## config.mk

```make
export PLATFORM = asap7
export DESIGN_NAME = alu_arbiter
export DESIGN_NICKNAME = d
export VERILOG_FILES = /design/src/rtl/alu_arb_pkg.sv /design/src/rtl/alu_rr_arbiter.sv /design/src/rtl/alu_arbiter.sv
export SDC_FILE = /design/constraint.sdc
export NUM_CORES = 1
export LEC_CHECK = 0
export BUFFER_PORTS_ARGS = -buffer_cell BUFx2_ASAP7_75t_R
export CAP_MARGIN = 20
export CORE_ASPECT_RATIO = 1.2
export CORE_MARGIN = 1
export CORE_UTILIZATION = 35
export CORNER = WC
export DETAILED_ROUTE_END_ITERATION = 7
export HOLD_SLACK_MARGIN = 10.0
export PLACE_DENSITY = 0.64
export REMOVE_ABC_BUFFERS = 1
export SLEW_MARGIN = 20
export SYNTH_ARGS = -nofsm -noshare
export SYNTH_HDL_FRONTEND = slang
export SYNTH_SLANG_ARGS = --single-unit
```

## constraint.sdc

```tcl
# times in ps, capacitances in fF
create_clock -name CLK -period 900 [get_ports CLK]
set_clock_uncertainty 10 [all_clocks]
set_input_delay 0 -clock CLK [delete_from_list [all_inputs] [get_ports CLK]]
set_output_delay 0 -clock CLK [all_outputs]
set_load 0.5 [all_outputs]
```

## src/rtl/alu_arb_pkg.sv

```systemverilog
`default_nettype none
// ============================================================================
// Module   : alu_arb_pkg
// Brief    : Shared FSM encoding, default widths and long-command constants.
// Revision : 1.0
// ============================================================================
package alu_arb_pkg;

  localparam int DEF_DW = 8;
  localparam int DEF_CW = 4;

  localparam logic [3:0] CMD_MUL_INC = 4'h9;
  localparam logic [3:0] CMD_SHL_SUB = 4'hA;

  localparam logic [1:0] SHORT_LAT = 2'd1;
  localparam logic [1:0] LONG_LAT  = 2'd2;

  typedef enum logic [1:0] {
    S_IDLE    = 2'd0,
    S_ISSUE   = 2'd1,
    S_WAIT    = 2'd2,
    S_CAPTURE = 2'd3
  } state_t;

endpackage
`default_nettype wire

```

## src/rtl/alu_rr_arbiter.sv

```systemverilog
`default_nettype none
// ============================================================================
// Module   : alu_rr_arbiter
// Brief    : Two-way one-hot arbiter; round-robin, or fixed priority to
//            requester 0 when ALU_ARB_FIXED_PRI_EN is defined.
// Revision : 1.0
// ============================================================================
module alu_rr_arbiter (
  input  logic       CLK,
  input  logic       RST,
  input  logic [1:0] req,
  input  logic       hs,
  output logic [1:0] gnt
);

`ifdef ALU_ARB_FIXED_PRI_EN
  logic w_unused;
  assign w_unused = CLK ^ RST ^ hs;

  always_comb begin
    gnt = 2'b00;
    if (req[0])      gnt = 2'b01;
    else if (req[1]) gnt = 2'b10;
  end
`else
  // Index of the requester that won the most recent handshake.
  logic r_last;

  always_ff @(posedge CLK) begin
    if (RST)     r_last <= 1'b1;
    else if (hs) r_last <= gnt[1];
  end

  always_comb begin
    gnt = req;
    if (&req) gnt = r_last ? 2'b01 : 2'b10;
  end
`endif

endmodule
`default_nettype wire

```

## src/rtl/alu_arbiter.sv

```systemverilog
`default_nettype none
// ============================================================================
// Module   : alu_arbiter
// Brief    : Serialises two requesters onto one shared ALU (issue/wait/capture).
//            Build option ALU_ARB_FIXED_PRI_EN selects fixed-priority arbitration.
// Revision : 1.0
// ============================================================================
module alu_arbiter
  import alu_arb_pkg::*;
#(
  parameter int DW   = DEF_DW,
  parameter int CW   = DEF_CW,
  parameter int NREQ = 2
) (
  input  logic                    CLK,
  input  logic                    RST,
  input  logic [NREQ-1:0]         req_valid,
  output logic [NREQ-1:0]         req_ready,
  input  logic [NREQ-1:0][DW-1:0] req_opa,
  input  logic [NREQ-1:0][DW-1:0] req_opb,
  input  logic [NREQ-1:0][CW-1:0] req_cmd,
  input  logic [NREQ-1:0]         req_mode,
  input  logic [NREQ-1:0]         req_cin,
  output logic                    rsp_valid,
  output logic                    rsp_id,
  output logic [DW+1:0]           rsp_res,
  output logic                    rsp_cout,
  output logic                    rsp_oflow,
  output logic                    rsp_g,
  output logic                    rsp_e,
  output logic                    rsp_l,
  output logic                    rsp_err,
  output logic                    busy,
  output logic                    ALU_CE,
  output logic                    ALU_MODE,
  output logic                    ALU_CIN,
  output logic [1:0]              ALU_INP_VALID,
  output logic [DW-1:0]           ALU_OPA,
  output logic [DW-1:0]           ALU_OPB,
  output logic [CW-1:0]           ALU_CMD,
  input  logic [DW+1:0]           ALU_RES,
  input  logic                    ALU_COUT,
  input  logic                    ALU_OFLOW,
  input  logic                    ALU_G,
  input  logic                    ALU_E,
  input  logic                    ALU_L,
  input  logic                    ALU_ERR
);

  state_t          r_state;
  state_t          w_next;
  logic [1:0]      r_cnt;
  logic [DW-1:0]   r_opa;
  logic [DW-1:0]   r_opb;
  logic [CW-1:0]   r_cmd;
  logic            r_mode;
  logic            r_cin;
  logic            r_id;
  logic [NREQ-1:0] w_gnt;
  logic            w_hs;
  logic            w_win;
  logic            w_long;

  alu_rr_arbiter u_arb (
    .CLK (CLK),
    .RST (RST),
    .req (req_valid),
    .hs  (w_hs),
    .gnt (w_gnt)
  );

  assign w_hs   = |(req_valid & req_ready);
  assign w_win  = w_gnt[1];
  assign w_long = r_mode && ((r_cmd == CW'(CMD_MUL_INC)) || (r_cmd == CW'(CMD_SHL_SUB)));

  always_ff @(posedge CLK) begin
    if (RST) r_state <= S_IDLE;
    else     r_state <= w_next;
  end

  // Operation fields are captured only at the handshake edge, so later
  // requester-side changes never reach the ALU.
  always_ff @(posedge CLK) begin
    if (RST) begin
      r_cnt  <= 2'd0;
      r_opa  <= '0;
      r_opb  <= '0;
      r_cmd  <= '0;
      r_mode <= 1'b0;
      r_cin  <= 1'b0;
      r_id   <= 1'b0;
    end else begin
      if (w_hs) begin
        r_opa  <= req_opa[w_win];
        r_opb  <= req_opb[w_win];
        r_cmd  <= req_cmd[w_win];
        r_mode <= req_mode[w_win];
        r_cin  <= req_cin[w_win];
        r_id   <= w_win;
      end
      if (r_state == S_ISSUE)                       r_cnt <= w_long ? LONG_LAT : SHORT_LAT;
      else if (r_state == S_WAIT && r_cnt != 2'd0)  r_cnt <= r_cnt - 2'd1;
    end
  end

  always_comb begin
    w_next = r_state;
    case (r_state)
      S_IDLE:    if (w_hs) w_next = S_ISSUE;
      S_ISSUE:   w_next = S_WAIT;
      S_WAIT:    if (r_cnt <= 2'd1) w_next = S_CAPTURE;
      S_CAPTURE: w_next = w_hs ? S_ISSUE : S_IDLE;
      default:   w_next = S_IDLE;
    endcase
  end

  // Every strobe is forced low while RST is high, whatever the state flop holds.
  always_comb begin
    req_ready     = '0;
    rsp_valid     = 1'b0;
    rsp_id        = 1'b0;
    rsp_res       = '0;
    rsp_cout      = 1'b0;
    rsp_oflow     = 1'b0;
    rsp_g         = 1'b0;
    rsp_e         = 1'b0;
    rsp_l         = 1'b0;
    rsp_err       = 1'b0;
    busy          = 1'b0;
    ALU_INP_VALID = 2'b00;
    if (!RST) begin
      busy = (r_state != S_IDLE);
      if (r_state == S_IDLE || r_state == S_CAPTURE) req_ready = w_gnt;
      if (r_state == S_ISSUE) ALU_INP_VALID = 2'b11;
      if (r_state == S_CAPTURE) begin
        rsp_valid = 1'b1;
        rsp_id    = r_id;
        rsp_res   = ALU_RES;
        rsp_cout  = ALU_COUT;
        rsp_oflow = ALU_OFLOW;
        rsp_g     = ALU_G;
        rsp_e     = ALU_E;
        rsp_l     = ALU_L;
        rsp_err   = ALU_ERR;
      end
    end
  end

  assign ALU_CE   = 1'b1;
  assign ALU_OPA  = r_opa;
  assign ALU_OPB  = r_opb;
  assign ALU_CMD  = r_cmd;
  assign ALU_MODE = r_mode;
  assign ALU_CIN  = r_cin;

endmodule
`default_nettype wire
```

## Yosys cells after proc, flatten, opt, wreduce, memory -nomap -nowiden

Index checks and enable logic that the tools add are counted.

| word-level totals | value |
|---|---|
| bits of input ports | 64 |
| register bits | 28 |
| logic and storage cells | 73 |
| output and inout bits | 46 |

| operators by class | value |
|---|---|
| muxes and demuxes | 42 |
| $add $sub $neg | 1 |
| equality and inequality tests | 7 |
| order comparisons | 2 |
| bitwise logic cells | 1 |
| reduce and logical (&&, ||, !) cells | 11 |

Operator list:

| operator | count |
|---|---|
| 2-to-1 mux 8 bit | 4 |
| 2-to-1 mux 1 bit | 22 |
| 2-to-1 mux 2 bit | 11 |
| 2-to-1 mux 10 bit | 2 |
| equality test 4 bit, second input constant | 2 |
| 2-to-1 mux 4 bit | 2 |
| case mux 2 bit (4 select lines) | 1 |
| nonzero test 2 bit | 3 |
| equality test 2 bit, second input constant | 2 |
| AND reduction 2 bit | 2 |
| bitwise AND 2 bit | 1 |
| equality test 2 x 1 -> 1 bit, second input constant | 1 |
| <= comparator 2 x 1 -> 1 bit, second input constant | 1 |
| logical AND 1 bit | 2 |
| logical NOT 2 bit | 1 |
| logical OR 1 bit | 2 |
| < comparator 1 x 2 -> 1 bit, second input constant | 1 |
| inequality test 2 x 1 -> 1 bit, second input constant | 1 |
| inequality test 2 bit, second input constant | 1 |
| OR reduction 2 bit | 1 |
| subtractor 2 x 1 -> 2 bit, second input constant | 1 |

## Logic depth before layout (Yosys ltp)

Gate-level depths: netlist of the first run.

| depth | value |
|---|---|
| word-level depth | 8 |
| mapped depth | 7 |
| depth with buffers taken out | 4 |

## Cells and area by module

A second synthesis of the first run with hierarchy kept.

| second synthesis, totals | value |
|---|---|
| cells, all modules | 230 |
| area total of the unflattened synthesis | 26.769 sq um |

By module, submodules not included:

| module | times used | cells an instance | area an instance (sq um) |
|---|---|---|---|
| alu_arbiter | 1 | 223 | 25.938 |
| alu_rr_arbiter | 1 | 7 | 0.831 |

## Worst setup path after synthesis of the first run

OpenSTA, ideal clock, no wires.

| timing path | value |
|---|---|
| kind | register to register |
| from | reg r_state[1] |
| to | reg r_mode, in the netlist ALU_MODE |
| data arrival time | 351.2 ps |
| stages on the path, launching flop included | 8 |
| buffers on the path | 3 |
| data required time | 863.2 ps |
| setup slack | 511.9 ps |
| cells stage by stage | DFFHQNx1 XOR2x1 OR3x1 BUFx6f BUFx12f NAND2x1 OA211x2 BUFx6f |

| between the ends | value |
|---|---|
| cells in the longest elaborated chain, start to end | 6 |
| elaborated cells on any way between the ends | 7 |
| those cells by class | eq/ne (1); mux (2); bitwise (1); reduce/logical (3) |

RTL lines:

| element | line | source |
|---|---|---|
| start: declaration | alu_arbiter.sv:50 | `state_t r_state;` |
| start signal: assignment | alu_arbiter.sv:78 | `else r_state <= w_next;` |
| equality test 2 bit / logical NOT 2 bit (equally long branches) | alu_arbiter.sv:133 | `if (r_state == S_IDLE \|\| r_state == S_CAPTURE) req_ready = w_gnt;` |
| logical OR 1 bit * | alu_arbiter.sv:133 |  |
| 2-to-1 mux 2 bit * | alu_arbiter.sv:133 |  |
| 2-to-1 mux 2 bit * | alu_arbiter.sv:131 | `if (!RST) begin` |
| bitwise AND 2 bit * | alu_arbiter.sv:72 | `assign w_hs = \|(req_valid & req_ready);` |
| OR reduction 2 bit * | alu_arbiter.sv:72 |  |
| end signal: assignment | alu_arbiter.sv:97 | `r_mode <= req_mode[w_win];` |
| end: declaration | alu_arbiter.sv:56 | `logic r_mode;` |

Mark *: on every way between the ends. The rest lies on a longest branch, timed or not.
A chain may end at the register's enable or synchronous reset.

## Worst setup path after layout of the first run

| timing path | value |
|---|---|
| from | reg r_state[1] |
| to | reg r_cmd[1], in the netlist ALU_CMD[1] |

| between the ends | value |
|---|---|
| cells in the longest elaborated chain, start to end | 6 |
| elaborated cells on any way between the ends | 7 |
| those cells by class | eq/ne (1); mux (2); bitwise (1); reduce/logical (3) |

RTL lines:

| element | line | source |
|---|---|---|
| equality test 2 bit / logical NOT 2 bit (equally long branches) | alu_arbiter.sv:133 |  |
| logical OR 1 bit * | alu_arbiter.sv:133 |  |
| 2-to-1 mux 2 bit * | alu_arbiter.sv:133 |  |
| 2-to-1 mux 2 bit * | alu_arbiter.sv:131 |  |
| bitwise AND 2 bit * | alu_arbiter.sv:72 |  |
| OR reduction 2 bit * | alu_arbiter.sv:72 |  |
| end signal: assignment | alu_arbiter.sv:96 | `r_cmd <= req_cmd[w_win];` |
| end: declaration | alu_arbiter.sv:55 | `logic [CW-1:0] r_cmd;` |

Marked as above.

==> results.py, run 1 <==
metrics = {
    "status": {
        "status": "completed",
    },
    "setup_path": {
        "r2r_setup_slack_ps": 361,
        "start_kind": "register",
        "r2r_start": "r_state[1]$_SDFFE_PP0P_",
        "reg2reg_to": "ALU_CMD[1]$_SDFFE_PP0P_",
        "r2r_cells": 4,
        "worst_setup_path_end_kind": "register",
        "path_max_fanout": 31,
        "cp.required_ps": 944,
        "critPathKind": "reg2reg",
        "arrival_ps": 583,
    },
    "clock_tree": {
        "cts_root_buf": "BUFx2",
        "cts_resized": 0,
        "numCtsBuffers": 3,
        "clkTransAtPathRegs_ps": 71,
        "clock_sinks": 28,
        "htreeDepth": 1,
        "cts_tree": "done",
        "clock_path_buffers": 2,
        "cts_setup_buffers": 0,
        "clkLatencyLatePin_ps": 76,
    },
    "synth": {
        "ys_warn_count": 1,
        "synth_top_area_share_pct": 29.1,
        "synth_compound_area_share_pct": 28.5,
        "yosys.area_share.simple_pct": 17.2,
        "synth-xor-area-share_pct": 1.19,
        "synthAdderAreaFrac_pct": 0,
        "syn_inst": 234,
        "synth_comb_area_leader": "compound AO/OA/AOI/OAI gates",
        "netlist-cell-type-count": 21,
        "synthesis.area_um2": 28.1,
        "seq_area_frac_synth_pct": 29.1,
        "yosys-top-cells-area": "DFFHQNx1 (29%), OA211x2 (19%), BUFx6f (13%)",
        "ys_ff_latch": 28,
        "synth_top_area_cell": "DFFHQNx1",
        "syn_area_per_cell_um2": 0.120,
    },
    "sta": {
        "tightest_slew_ps": 195,
        "max_slew_margin_pct": 39.1,
        "rsz0062_at_grt": "no",
        "period_share_pct": 59.9,
        "setup_viol": 0,
        "setup_tns_ps": 0,
        "post-route-min-period_ps": 539,
        "hold_violations": 0,
        "fmaxAchievable_mhz": 1850,
        "finalMaxSlewViolations": 0,
    },
    "drt": {
        "routed_wl_um": 636,
        "drtIter0Drc": 44,
        "wire_per_inst_um": 1.49,
        "drc_errors": 0,
        "ant_nets": 0,
        "vias": 2353,
        "dr.pass1.iters": 3,
        "vias_per_cell": 5.52,
    },
    "die": {
        "die_h_um": 11.8,
        "die_w_um": 10.2,
        "core_um2": 78.7,
        "fp-row-count": 36,
        "start_util_pct": 35.7,
        "dieArea_um2": 120,
        "io_pins": 110,
    },
    "power_and_ir_drop": {
        "pwr-share-comb_pct": 41.6,
        "seq_power_share_pct": 45.9,
        "p_int_w": 0.0000594,
        "swShare_pct": 30.4,
        "fin_total_pwr_w": 0.0000860,
        "pwr-share-clk_pct": 12.5,
        "switchingPower_w": 0.0000261,
        "ir_drop_v": 0.000642,
        "p_per_area_nw_per_um2": 2330,
        "leakage_nw": 483,
    },
    "global_route": {
        "grt_first_pass_wirelength_um": 1020,
        "grt_max_degree": 32,
        "grt-ovfl-total": 0,
        "grt_use_total_pct": 6.49,
        "first_global_vias": 2369,
    },
    "min_path": {
        "hold_path_class": "in2reg",
        "hp-start": "req_opb[11]",
        "whs_path_depth": 4,
        "min_to": "ALU_OPB[3]$_SDFFE_PP0P_",
    },
    "placement": {
        "globalplace.congestion": 0.528,
        "hpwl_um": 480,
        "port_buffers": 108,
    },
    "job": {
        "max_cap_violations": 0,
    },
    "cells_and_area": {
        "drive_gt1_share_pct": 65.5,
        "layout_common_cells": "BUFx2 (162), OA211x2 (45), DFFHQNx1 (28), INVx1 (27), AO21x1 (25)",
        "area_delta_synth_final_pct": 31.2,
        "final_common_cell": "BUFx2",
        "nets": 420,
        "diodes": 0,
    },
}
==> worst max path at each step <==
stage / from / to / slack [ps] / depth (start not counted)
floorplan: r_state[1]$_SDFFE_PP0P_ / ALU_CIN$_SDFFE_PP0P_ / 380 / 3
global placement: r_state[1]$_SDFFE_PP0P_ / ALU_OPB[6]$_SDFFE_PP0P_ / 390 / 4
finish: r_state[1]$_SDFFE_PP0P_ / ALU_CMD[1]$_SDFFE_PP0P_ / 361 / 4
global route: r_state[1]$_SDFFE_PP0P_ / ALU_CMD[1]$_SDFFE_PP0P_ / 343 / 4
CTS: r_state[1]$_SDFFE_PP0P_ / ALU_CMD[1]$_SDFFE_PP0P_ / 367 / 4
detailed placement: r_state[1]$_SDFFE_PP0P_ / ALU_OPA[7]$_SDFFE_PP0P_ / 382 / 4
==> through the flow <==
stage               hold slack, ps  instance area (µm²)  instances  setup WS (ps)  util (%)
detailed placement            28.9                 33.1        374            382      42.0
global route                  11.9                 36.9        426            343      46.8
finish                        15.6                 36.9        426            361      46.8
global placement              28.5                 32.8        372            390      41.6
CTS                           10.4                 36.8        425            367      46.7
floorplan                    -18.7                 22.6        190            380         -
==> layer usage <==
layer / vias to the layer above / wire length [µm] / GRT usage, %
M1: 998 / - / -
M2: 1153 / 231 / 13.4
M3: 162 / 280 / 12.7
M4: 40 / 92 / 3.50
M5: 0 / 32 / 2.26
M6: 0 / 0 / 0
M7: - / 0 / 0
==> area by class of cell <==
cell class                 instances  area (µm²)
tie                                1      0.0437
clock buffer                       3       0.219
fill                             451        41.9
sequential                        28        8.16
timing repair buffer             161        11.9
tap                               72        2.10
inverter                          29        1.30
multi-input combinational        132        13.2
==> flip-flops by register name (all words and copies together) (netlist names) <==
| signal | cells |
|---|---|
| ALU_CIN | 1 |
| r_id | 1 |
| ALU_OPA | 8 |
| ALU_MODE | 1 |
| r_state | 2 |
| u_arb.r_last | 1 |
| ALU_CMD | 4 |
| ALU_OPB | 8 |
| r_cnt | 2 |
==> synthesized netlist by cell type <==
master	count
OA211x2	45
INVx1	29
DFFHQNx1	28
AO21x1	25
BUFx6f	25
NAND2x1	23
AND2x2	19
BUFx2	14
OR3x1	5
AND3x1	4
BUFx3	3
NOR2x1	3
AOI21x1	2
BUFx12f	2
AO32x1	1
OA21x2	1
OAI21x1	1
OR4x1	1
TIEHIx1	1
XNOR2x2	1
XOR2x1	1
==> critical path: stages, from the launching register on <==
cell and delay [ps]:
DFFHQNx1 116, XOR2x1 58, OR3x1 111, BUFx2 138, OA211x2 75
==> cell families (layout without fill, tap and decap cells) <==
logic type	Yosys count	after routing
AOI/OAI and AO/OA	75	75
buffers and inverters	73	193
and+or+nand+nor	55	55
DFF	28	28
xor gates and xnor gates	2	2
other	1	1
==> timing repair <==
action | in CTS | in global routing
hold buffers | 48 | 1
endpoints found under the hold margin | 27 | 1
setup endpoints to repair | 0 | 0
==> power by group through the flow <==
| stage | sequential (W) | combinational, W | clock, W |
|---|---|---|---|
| after floorplan | 0.0000413 | 0.0000212 | 0 |
| after global placement | 0.0000407 | 0.0000325 | 0 |
| after detailed placement | 0.0000406 | 0.0000333 | 0 |
| after CTS | 0.0000395 | 0.0000360 | 0.0000109 |
| after global routing | 0.0000398 | 0.0000380 | 0.0000118 |
| final | 0.0000394 | 0.0000358 | 0.0000108 |
(Power assumes the default switching activity.)
==> run 2, diff against run 1 <==
- ABC_AREA: not set -> 1
- PLACE_DENSITY: 0.64 -> 0.63
- clock period: 900 -> 560 ps (I/O delays scaled with it)
==> run 2 against run 1 <==
Utilization increased by 7.9 points. Die area increased by 8.2%. Via count rose by 16%. Count of clock-buffer cells in the layout did not move. Combinational power rose by 92%. Cell count up 25%. Critical path type unchanged. Total power up 66%. First-iteration DRC count fell by 48%. Global-route usage is 0.18 points higher. Clock power up 61%. Design area up 26%.
==> results.py, run 2 <==
metrics = {
    "status": {
        "status": "completed",
    },
    "setup_path": {
        "path_max_fanout": 17,
        "r2r_cells": 9,
        "cp_cell_sequence": "INVx1 > AOI21x1 > BUFx2 > NAND2x1 > NAND2x1 > BUFx2 > OAI21x1 > BUFx2 > NOR2x2",
        "cp_num_buf_inv": 4,
        "crit_family": "buffers and inverters",
        "reg2reg_to": "ALU_OPB[0]$_SDFFE_PP0P_",
        "cp.required_ps": 607,
        "cpPeakStageDelay_ps": 112,
        "cp.depth": 9,
        "r2r_setup_slack_ps": 67,
        "slowest_stage": "BUFx2",
        "worst_setup_path_end_kind": "register",
        "path_common_cell": "BUFx2",
        "start_kind": "register",
        "r2r_start": "u_arb.r_last$_SDFFE_PP1P_",
        "critPathKind": "reg2reg",
        "arrival_ps": 540,
    },
    "clock_tree": {
        "clkLatencyLatePin_ps": 76,
        "clock_sinks": 28,
        "htreeDepth": 1,
        "cts_setup_buffers": 0,
        "numCtsBuffers": 3,
        "clkTransAtPathRegs_ps": 69,
        "cts_tree": "done",
        "clock_path_buffers": 2,
        "cts_root_buf": "BUFx2",
    },
    "synth": {
        "syn_area_per_cell_um2": 0.116,
        "ys_top_cells_by_count": "NAND2x1 (72), NOR2x2 (32), INVx1 (29)",
        "synth_top_area_share_pct": 26.4,
        "syn_inst": 266,
        "netlist-cell-type-count": 21,
        "yosys-top-cells-area": "DFFHQNx1 (26%), NAND2x1 (20%), NOR2x2 (15%)",
        "synthFlopType": "DFFHQNx1",
        "seq_area_frac_synth_pct": 26.4,
        "synth_top_area_cell": "DFFHQNx1",
        "synth_most_common_cell": "NAND2x1",
        "ys_ff_latch": 28,
        "synthesis.area_um2": 30.9,
        "synth-async-reset-ratio_pct": 0,
        "ys_warn_count": 1,
    },
    "global_route": {
        "grt-ovfl-total": 0,
        "first_global_vias": 2760,
        "grt_max_degree": 29,
        "grt_use_total_pct": 6.67,
        "grt_first_pass_wirelength_um": 1150,
    },
    "placement": {
        "globalplace.congestion": 0.521,
        "pre_cts_slack_ps": 113,
        "dp_cells": 436,
        "place_area_um2": 39.5,
        "hpwl_um": 506,
        "port_buffers": 108,
    },
    "min_path": {
        "min_to": "ALU_OPB[2]$_SDFFE_PP0P_",
        "hp-start": "req_opb[2]",
        "hold_path_class": "in2reg",
        "whs_path_depth": 7,
    },
    "die": {
        "die_h_um": 12.3,
        "start_util_pct": 36.3,
        "die_w_um": 10.6,
        "core_um2": 85.2,
        "io_pins": 110,
        "fp-row-count": 37,
        "dieArea_um2": 130,
    },
    "sta": {
        "tightest_slew_ps": 197,
        "finalMaxSlewViolations": 0,
        "fmaxAchievable_mhz": 2030,
        "rsz0062_at_grt": "no",
        "whs_ps": 15.3,
        "setup_viol": 0,
        "post-route-min-period_ps": 493,
        "period_share_pct": 88.0,
        "finalWorstSetupSlack_ps": 67.0,
        "hold_violations": 0,
        "max_slew_margin_pct": 38.5,
    },
    "power_and_ir_drop": {
        "leakage_nw": 535,
        "p_per_area_nw_per_um2": 3060,
        "ir_drop_v": 0.000926,
    },
    "drt": {
        "drc_errors": 0,
        "wire_per_inst_um": 1.32,
        "ant_nets": 0,
        "routed_wl_um": 703,
        "vias": 2722,
        "dr.pass1.iters": 3,
        "vias_per_cell": 5.11,
        "drtIter0Drc": 23,
    },
    "cells_and_area": {
        "layout_common_cells": "BUFx2 (209), NAND2x1 (72), NOR2x2 (32), INVx1 (29), DFFHQNx1 (28)",
        "final_area_um2": 46.6,
        "diodes": 0,
        "area_delta_synth_final_pct": 50.7,
        "n_fill_cell": 501,
        "drive_gt1_share_pct": 54.9,
        "nets": 525,
        "instances_no_fill": 533,
        "final_common_cell": "BUFx2",
    },
    "job": {
        "max_cap_violations": 0,
    },
}
## run 2: changes by cell type after synthesis, moves of 6 or more
cell | before | now
AO21x1 | 25 | 1
OAI21x1 | 1 | 27
NOR2x1 | 3 | 20
NOR2x2 | 0 | 32
AND3x1 | 4 | 21
OA211x2 | 45 | 0
BUFx6f | 25 | 2
AND2x2 | 19 | 2
NAND2x1 | 23 | 72
AOI21x1 | 2 | 8
## run 2: cell type report
| class | instances | area (µm²) | area share [%] |
|---|---|---|---|
| multi-input combinational | 186 | 19.3 | 41.4 |
| timing repair buffer | 207 | 15.1 | 32.5 |
| sequential | 28 | 8.16 | 17.5 |
| tap | 74 | 2.16 | 4.63 |
| inverter | 34 | 1.59 | 3.41 |
| clock buffer | 3 | 0.219 | 0.469 |
| tie | 1 | 0.0437 | 0.0938 |
## run 2: layer usage
| metal | wire length (µm) | vias to the layer above | track usage (%) |
|---|---|---|---|
| M7 | 0 | - | 0 |
| M6 | 0 | 0 | 0 |
| M5 | 30 | 0 | 1.78 |
| M4 | 97 | 38 | 3.73 |
| M3 | 332 | 145 | 14.3 |
| M2 | 242 | 1350 | 12.6 |
| M1 | - | 1189 | - |
## run 2: cells by family after synthesis
group                     count (synthesis)  share of synthesized area, %
AOI/OAI and AO/OA                        37                          13.8
xor gates and xnor gates                  1                         0.518
buffers and inverters                    51                          11.1
DFF                                      28                          26.4
other                                     1                         0.141
and+or+nand+nor                         148                          48.1
## run 2: how the worst max path moves through the flow
stage          slack [ps]                      end                       from
3_5_place_dp          113  ALU_CMD[3]$_SDFFE_PP0P_    r_state[1]$_SDFFE_PP0P_
5_1_grt                45             req_ready[1]  u_arb.r_last$_SDFFE_PP1P_
6_report               67  ALU_OPB[0]$_SDFFE_PP0P_  u_arb.r_last$_SDFFE_PP1P_
3_3_place_gp          121  ALU_OPA[1]$_SDFFE_PP0P_    r_state[1]$_SDFFE_PP0P_
4_1_cts                63             req_ready[1]  u_arb.r_last$_SDFFE_PP1P_
2_1_floorplan         -58     ALU_CIN$_SDFFE_PP0P_  u_arb.r_last$_SDFFE_PP1P_
## run 2: repair_timing
item,in CTS,in global routing
gates resized for setup,0,0
setup endpoints to repair,0,0
hold buffers,94,0
hold endpoints to repair,28,0
## run 2: per-stage QoR
stage          utilization (%)  total power, W  setup TNS (ps)
4_1_cts                   54.7        0.000144               0
3_5_place_dp              46.4        0.000116               0
3_3_place_gp              46.4        0.000116               0
6_report                  54.7        0.000143               0
2_1_floorplan                -        0.000102           -1037
5_1_grt                   54.7        0.000148               0
## run 2: where the power goes
part           switching, W  internal (W)
combinational     0.0000354     0.0000329
clock             0.0000131    0.00000437
sequential       0.00000256     0.0000539
total             0.0000510     0.0000912
## run 2: worst min-delay path, delay by kind of cell
kind / cells / cell delay [ps]
buf+inv: 3 / 79
simple gates: 3 / 41
compound gates: 1 / 15
==> run 3, diff against run 2 <==
- ABC_AREA: 1 -> not set
- PLACE_DENSITY: 0.63 -> 0.64
==> run 3 against run 2 <==
Non-clock buffer count is 35 lower. First-iteration DRC count increased by 61%. Cell count shrank 18%. Setup slack improved by 45 ps. Register-to-register slack improved by 71 ps. Design area fell by 19%. Wire length shrank 10%. Total power shrank 0.87%. Count of clock-buffer cells in the layout stayed put. Largest cell class unchanged. Utilization down 6.8 points. Critical path depth shrank 5.
==> results.py, run 3 (same netlist as run 1, synthesis figures left out) <==
metrics = {
    "clock_tree": {
        "cts_setup_buffers": 0,
        "cts_tree": "done",
        "cts_root_buf": "BUFx2",
        "clock_path_buffers": 2,
        "clkLatencyLatePin_ps": 79,
        "numCtsBuffers": 3,
        "clock_sinks": 28,
        "htreeDepth": 1,
        "clkTransAtPathRegs_ps": 77,
    },
    "die": {
        "core_um2": 78.7,
        "fp-row-count": 36,
        "io_pins": 110,
        "die_w_um": 10.2,
        "dieArea_um2": 120,
        "die_h_um": 11.8,
        "start_util_pct": 35.7,
    },
    "sta": {
        "max_slew_margin_pct": 50.9,
        "rsz0062_at_grt": "no",
        "setup_tns_ps": 0,
        "tightest_slew_ps": 157,
        "finalWorstSetupSlack_ps": 112,
        "post-route-min-period_ps": 448,
        "fmaxAchievable_mhz": 2230,
        "finalMaxSlewViolations": 0,
        "hold_violations": 0,
        "period_share_pct": 80.1,
        "setup_viol": 0,
    },
    "setup_path": {
        "slowest_stage": "DFFHQNx1",
        "worst_setup_path_end_kind": "primary output",
        "cp_num_buf_inv": 2,
        "crit_start": "r_state[1]$_SDFFE_PP0P_",
        "r2r_start": "r_state[1]$_SDFFE_PP0P_",
        "cp.required_ps": 550,
        "cpPeakStageDelay_ps": 120,
        "critPathKind": "reg2out",
        "cp_cell_sequence": "INVx1 > AND3x1 > AND2x2 > BUFx2",
        "arrival_ps": 438,
        "crit_family": "simple AND/OR/NAND/NOR gates",
        "start_kind": "register",
        "path_max_fanout": 18,
    },
    "cells_and_area": {
        "drive_gt1_share_pct": 66.1,
        "diodes": 0,
        "nets": 431,
        "area_delta_synth_final_pct": 34.1,
        "final_area_um2": 37.7,
        "final_common_cell": "BUFx2",
        "layout_common_cells": "BUFx2 (173), OA211x2 (45), INVx1 (29), DFFHQNx1 (28), AO21x1 (25)",
    },
    "power_and_ir_drop": {
        "leakage_nw": 492,
        "p_per_area_nw_per_um2": 3750,
        "ir_drop_v": 0.00104,
    },
    "drt": {
        "drtIter0Drc": 37,
        "dr.pass1.iters": 4,
        "vias": 2432,
        "drc_errors": 0,
        "ant_nets": 0,
        "routed_wl_um": 631,
        "wire_per_inst_um": 1.44,
        "vias_per_cell": 5.55,
    },
    "job": {
        "max_cap_violations": 0,
    },
    "placement": {
        "port_buffers": 108,
        "place_area_um2": 33.0,
        "hpwl_um": 461,
        "globalplace.congestion": 0.515,
        "pre_cts_slack_ps": 157,
    },
    "status": {
        "status": "completed",
    },
    "global_route": {
        "first_global_vias": 2428,
        "grt_first_pass_wirelength_um": 1020,
        "grt-ovfl-total": 0,
        "grt_use_total_pct": 6.46,
        "grt_max_degree": 28,
    },
    "min_path": {
        "hold_path_class": "in2reg",
        "hp-start": "req_opb[10]",
    },
}
==> run 3: power by group <==
group	leakage, nW	switching (W)	total, W	internal [W]
Combinational	411	0.0000239	0.0000588	0.0000345
Sequential	77.7	0.00000550	0.0000635	0.0000580
Clock	3.89	0.0000141	0.0000192	0.00000504
==> run 3: final timing paths <==
kind                            slack, ps                      end  depth (start not counted)
worst min register to register         86    r_cnt[1]$_SDFFE_PP0P_                          2
worst min-delay path                   13  ALU_OPB[2]$_SDFFE_PP0P_                          4
worst max register to register        138  ALU_OPB[1]$_SDFFE_PP0P_                          5
worst max-delay path                  112                 rsp_cout                          4
==> run 3: area by class of cell <==
class	count	area, µm²
tap	72	2.10
clock buffer	3	0.219
multi-input combinational	132	13.2
tie	1	0.0437
timing repair buffer	172	12.7
inverter	29	1.27
sequential	28	8.16
clock inverter	1	0.0729
fill	451	41.0
==> run 3: through the flow <==
step                      instances  utilization [%]  hold WS, ps  total power, W
after CTS                       436             47.5         10.1        0.000142
after detailed placement        375             41.9         28.4        0.000118
after floorplan                 190                -        -18.7        0.000100
after global routing            438             47.9         10.2        0.000147
final                           438             47.9         13.3        0.000142
after global placement          375             41.9         26.4        0.000117
==> run 3: routing by layer <==
| layer | vias to the layer above | GRT usage, % | routed length (µm) |
|---|---|---|---|
| M5 | 0 | 2.12 | 33 |
| M1 | 1021 | - | - |
| M4 | 38 | 3.84 | 98 |
| M6 | 0 | 0 | 0 |
| M7 | - | 0 | 0 |
| M2 | 1211 | 12.9 | 223 |
| M3 | 162 | 12.9 | 274 |
==> run 3: repair_timing <==
item                      in CTS  in global routing
resized for setup              0                  0
hold buffers                  57                  0
hold endpoints to repair      27                  0
==> run 3: worst register-to-register path, stage by stage (launching register included) <==
cell and delay (ps):
DFFHQNx1 120, XOR2x1 57, OR3x1 54, BUFx2 76
NAND2x1 39, OA211x2 43
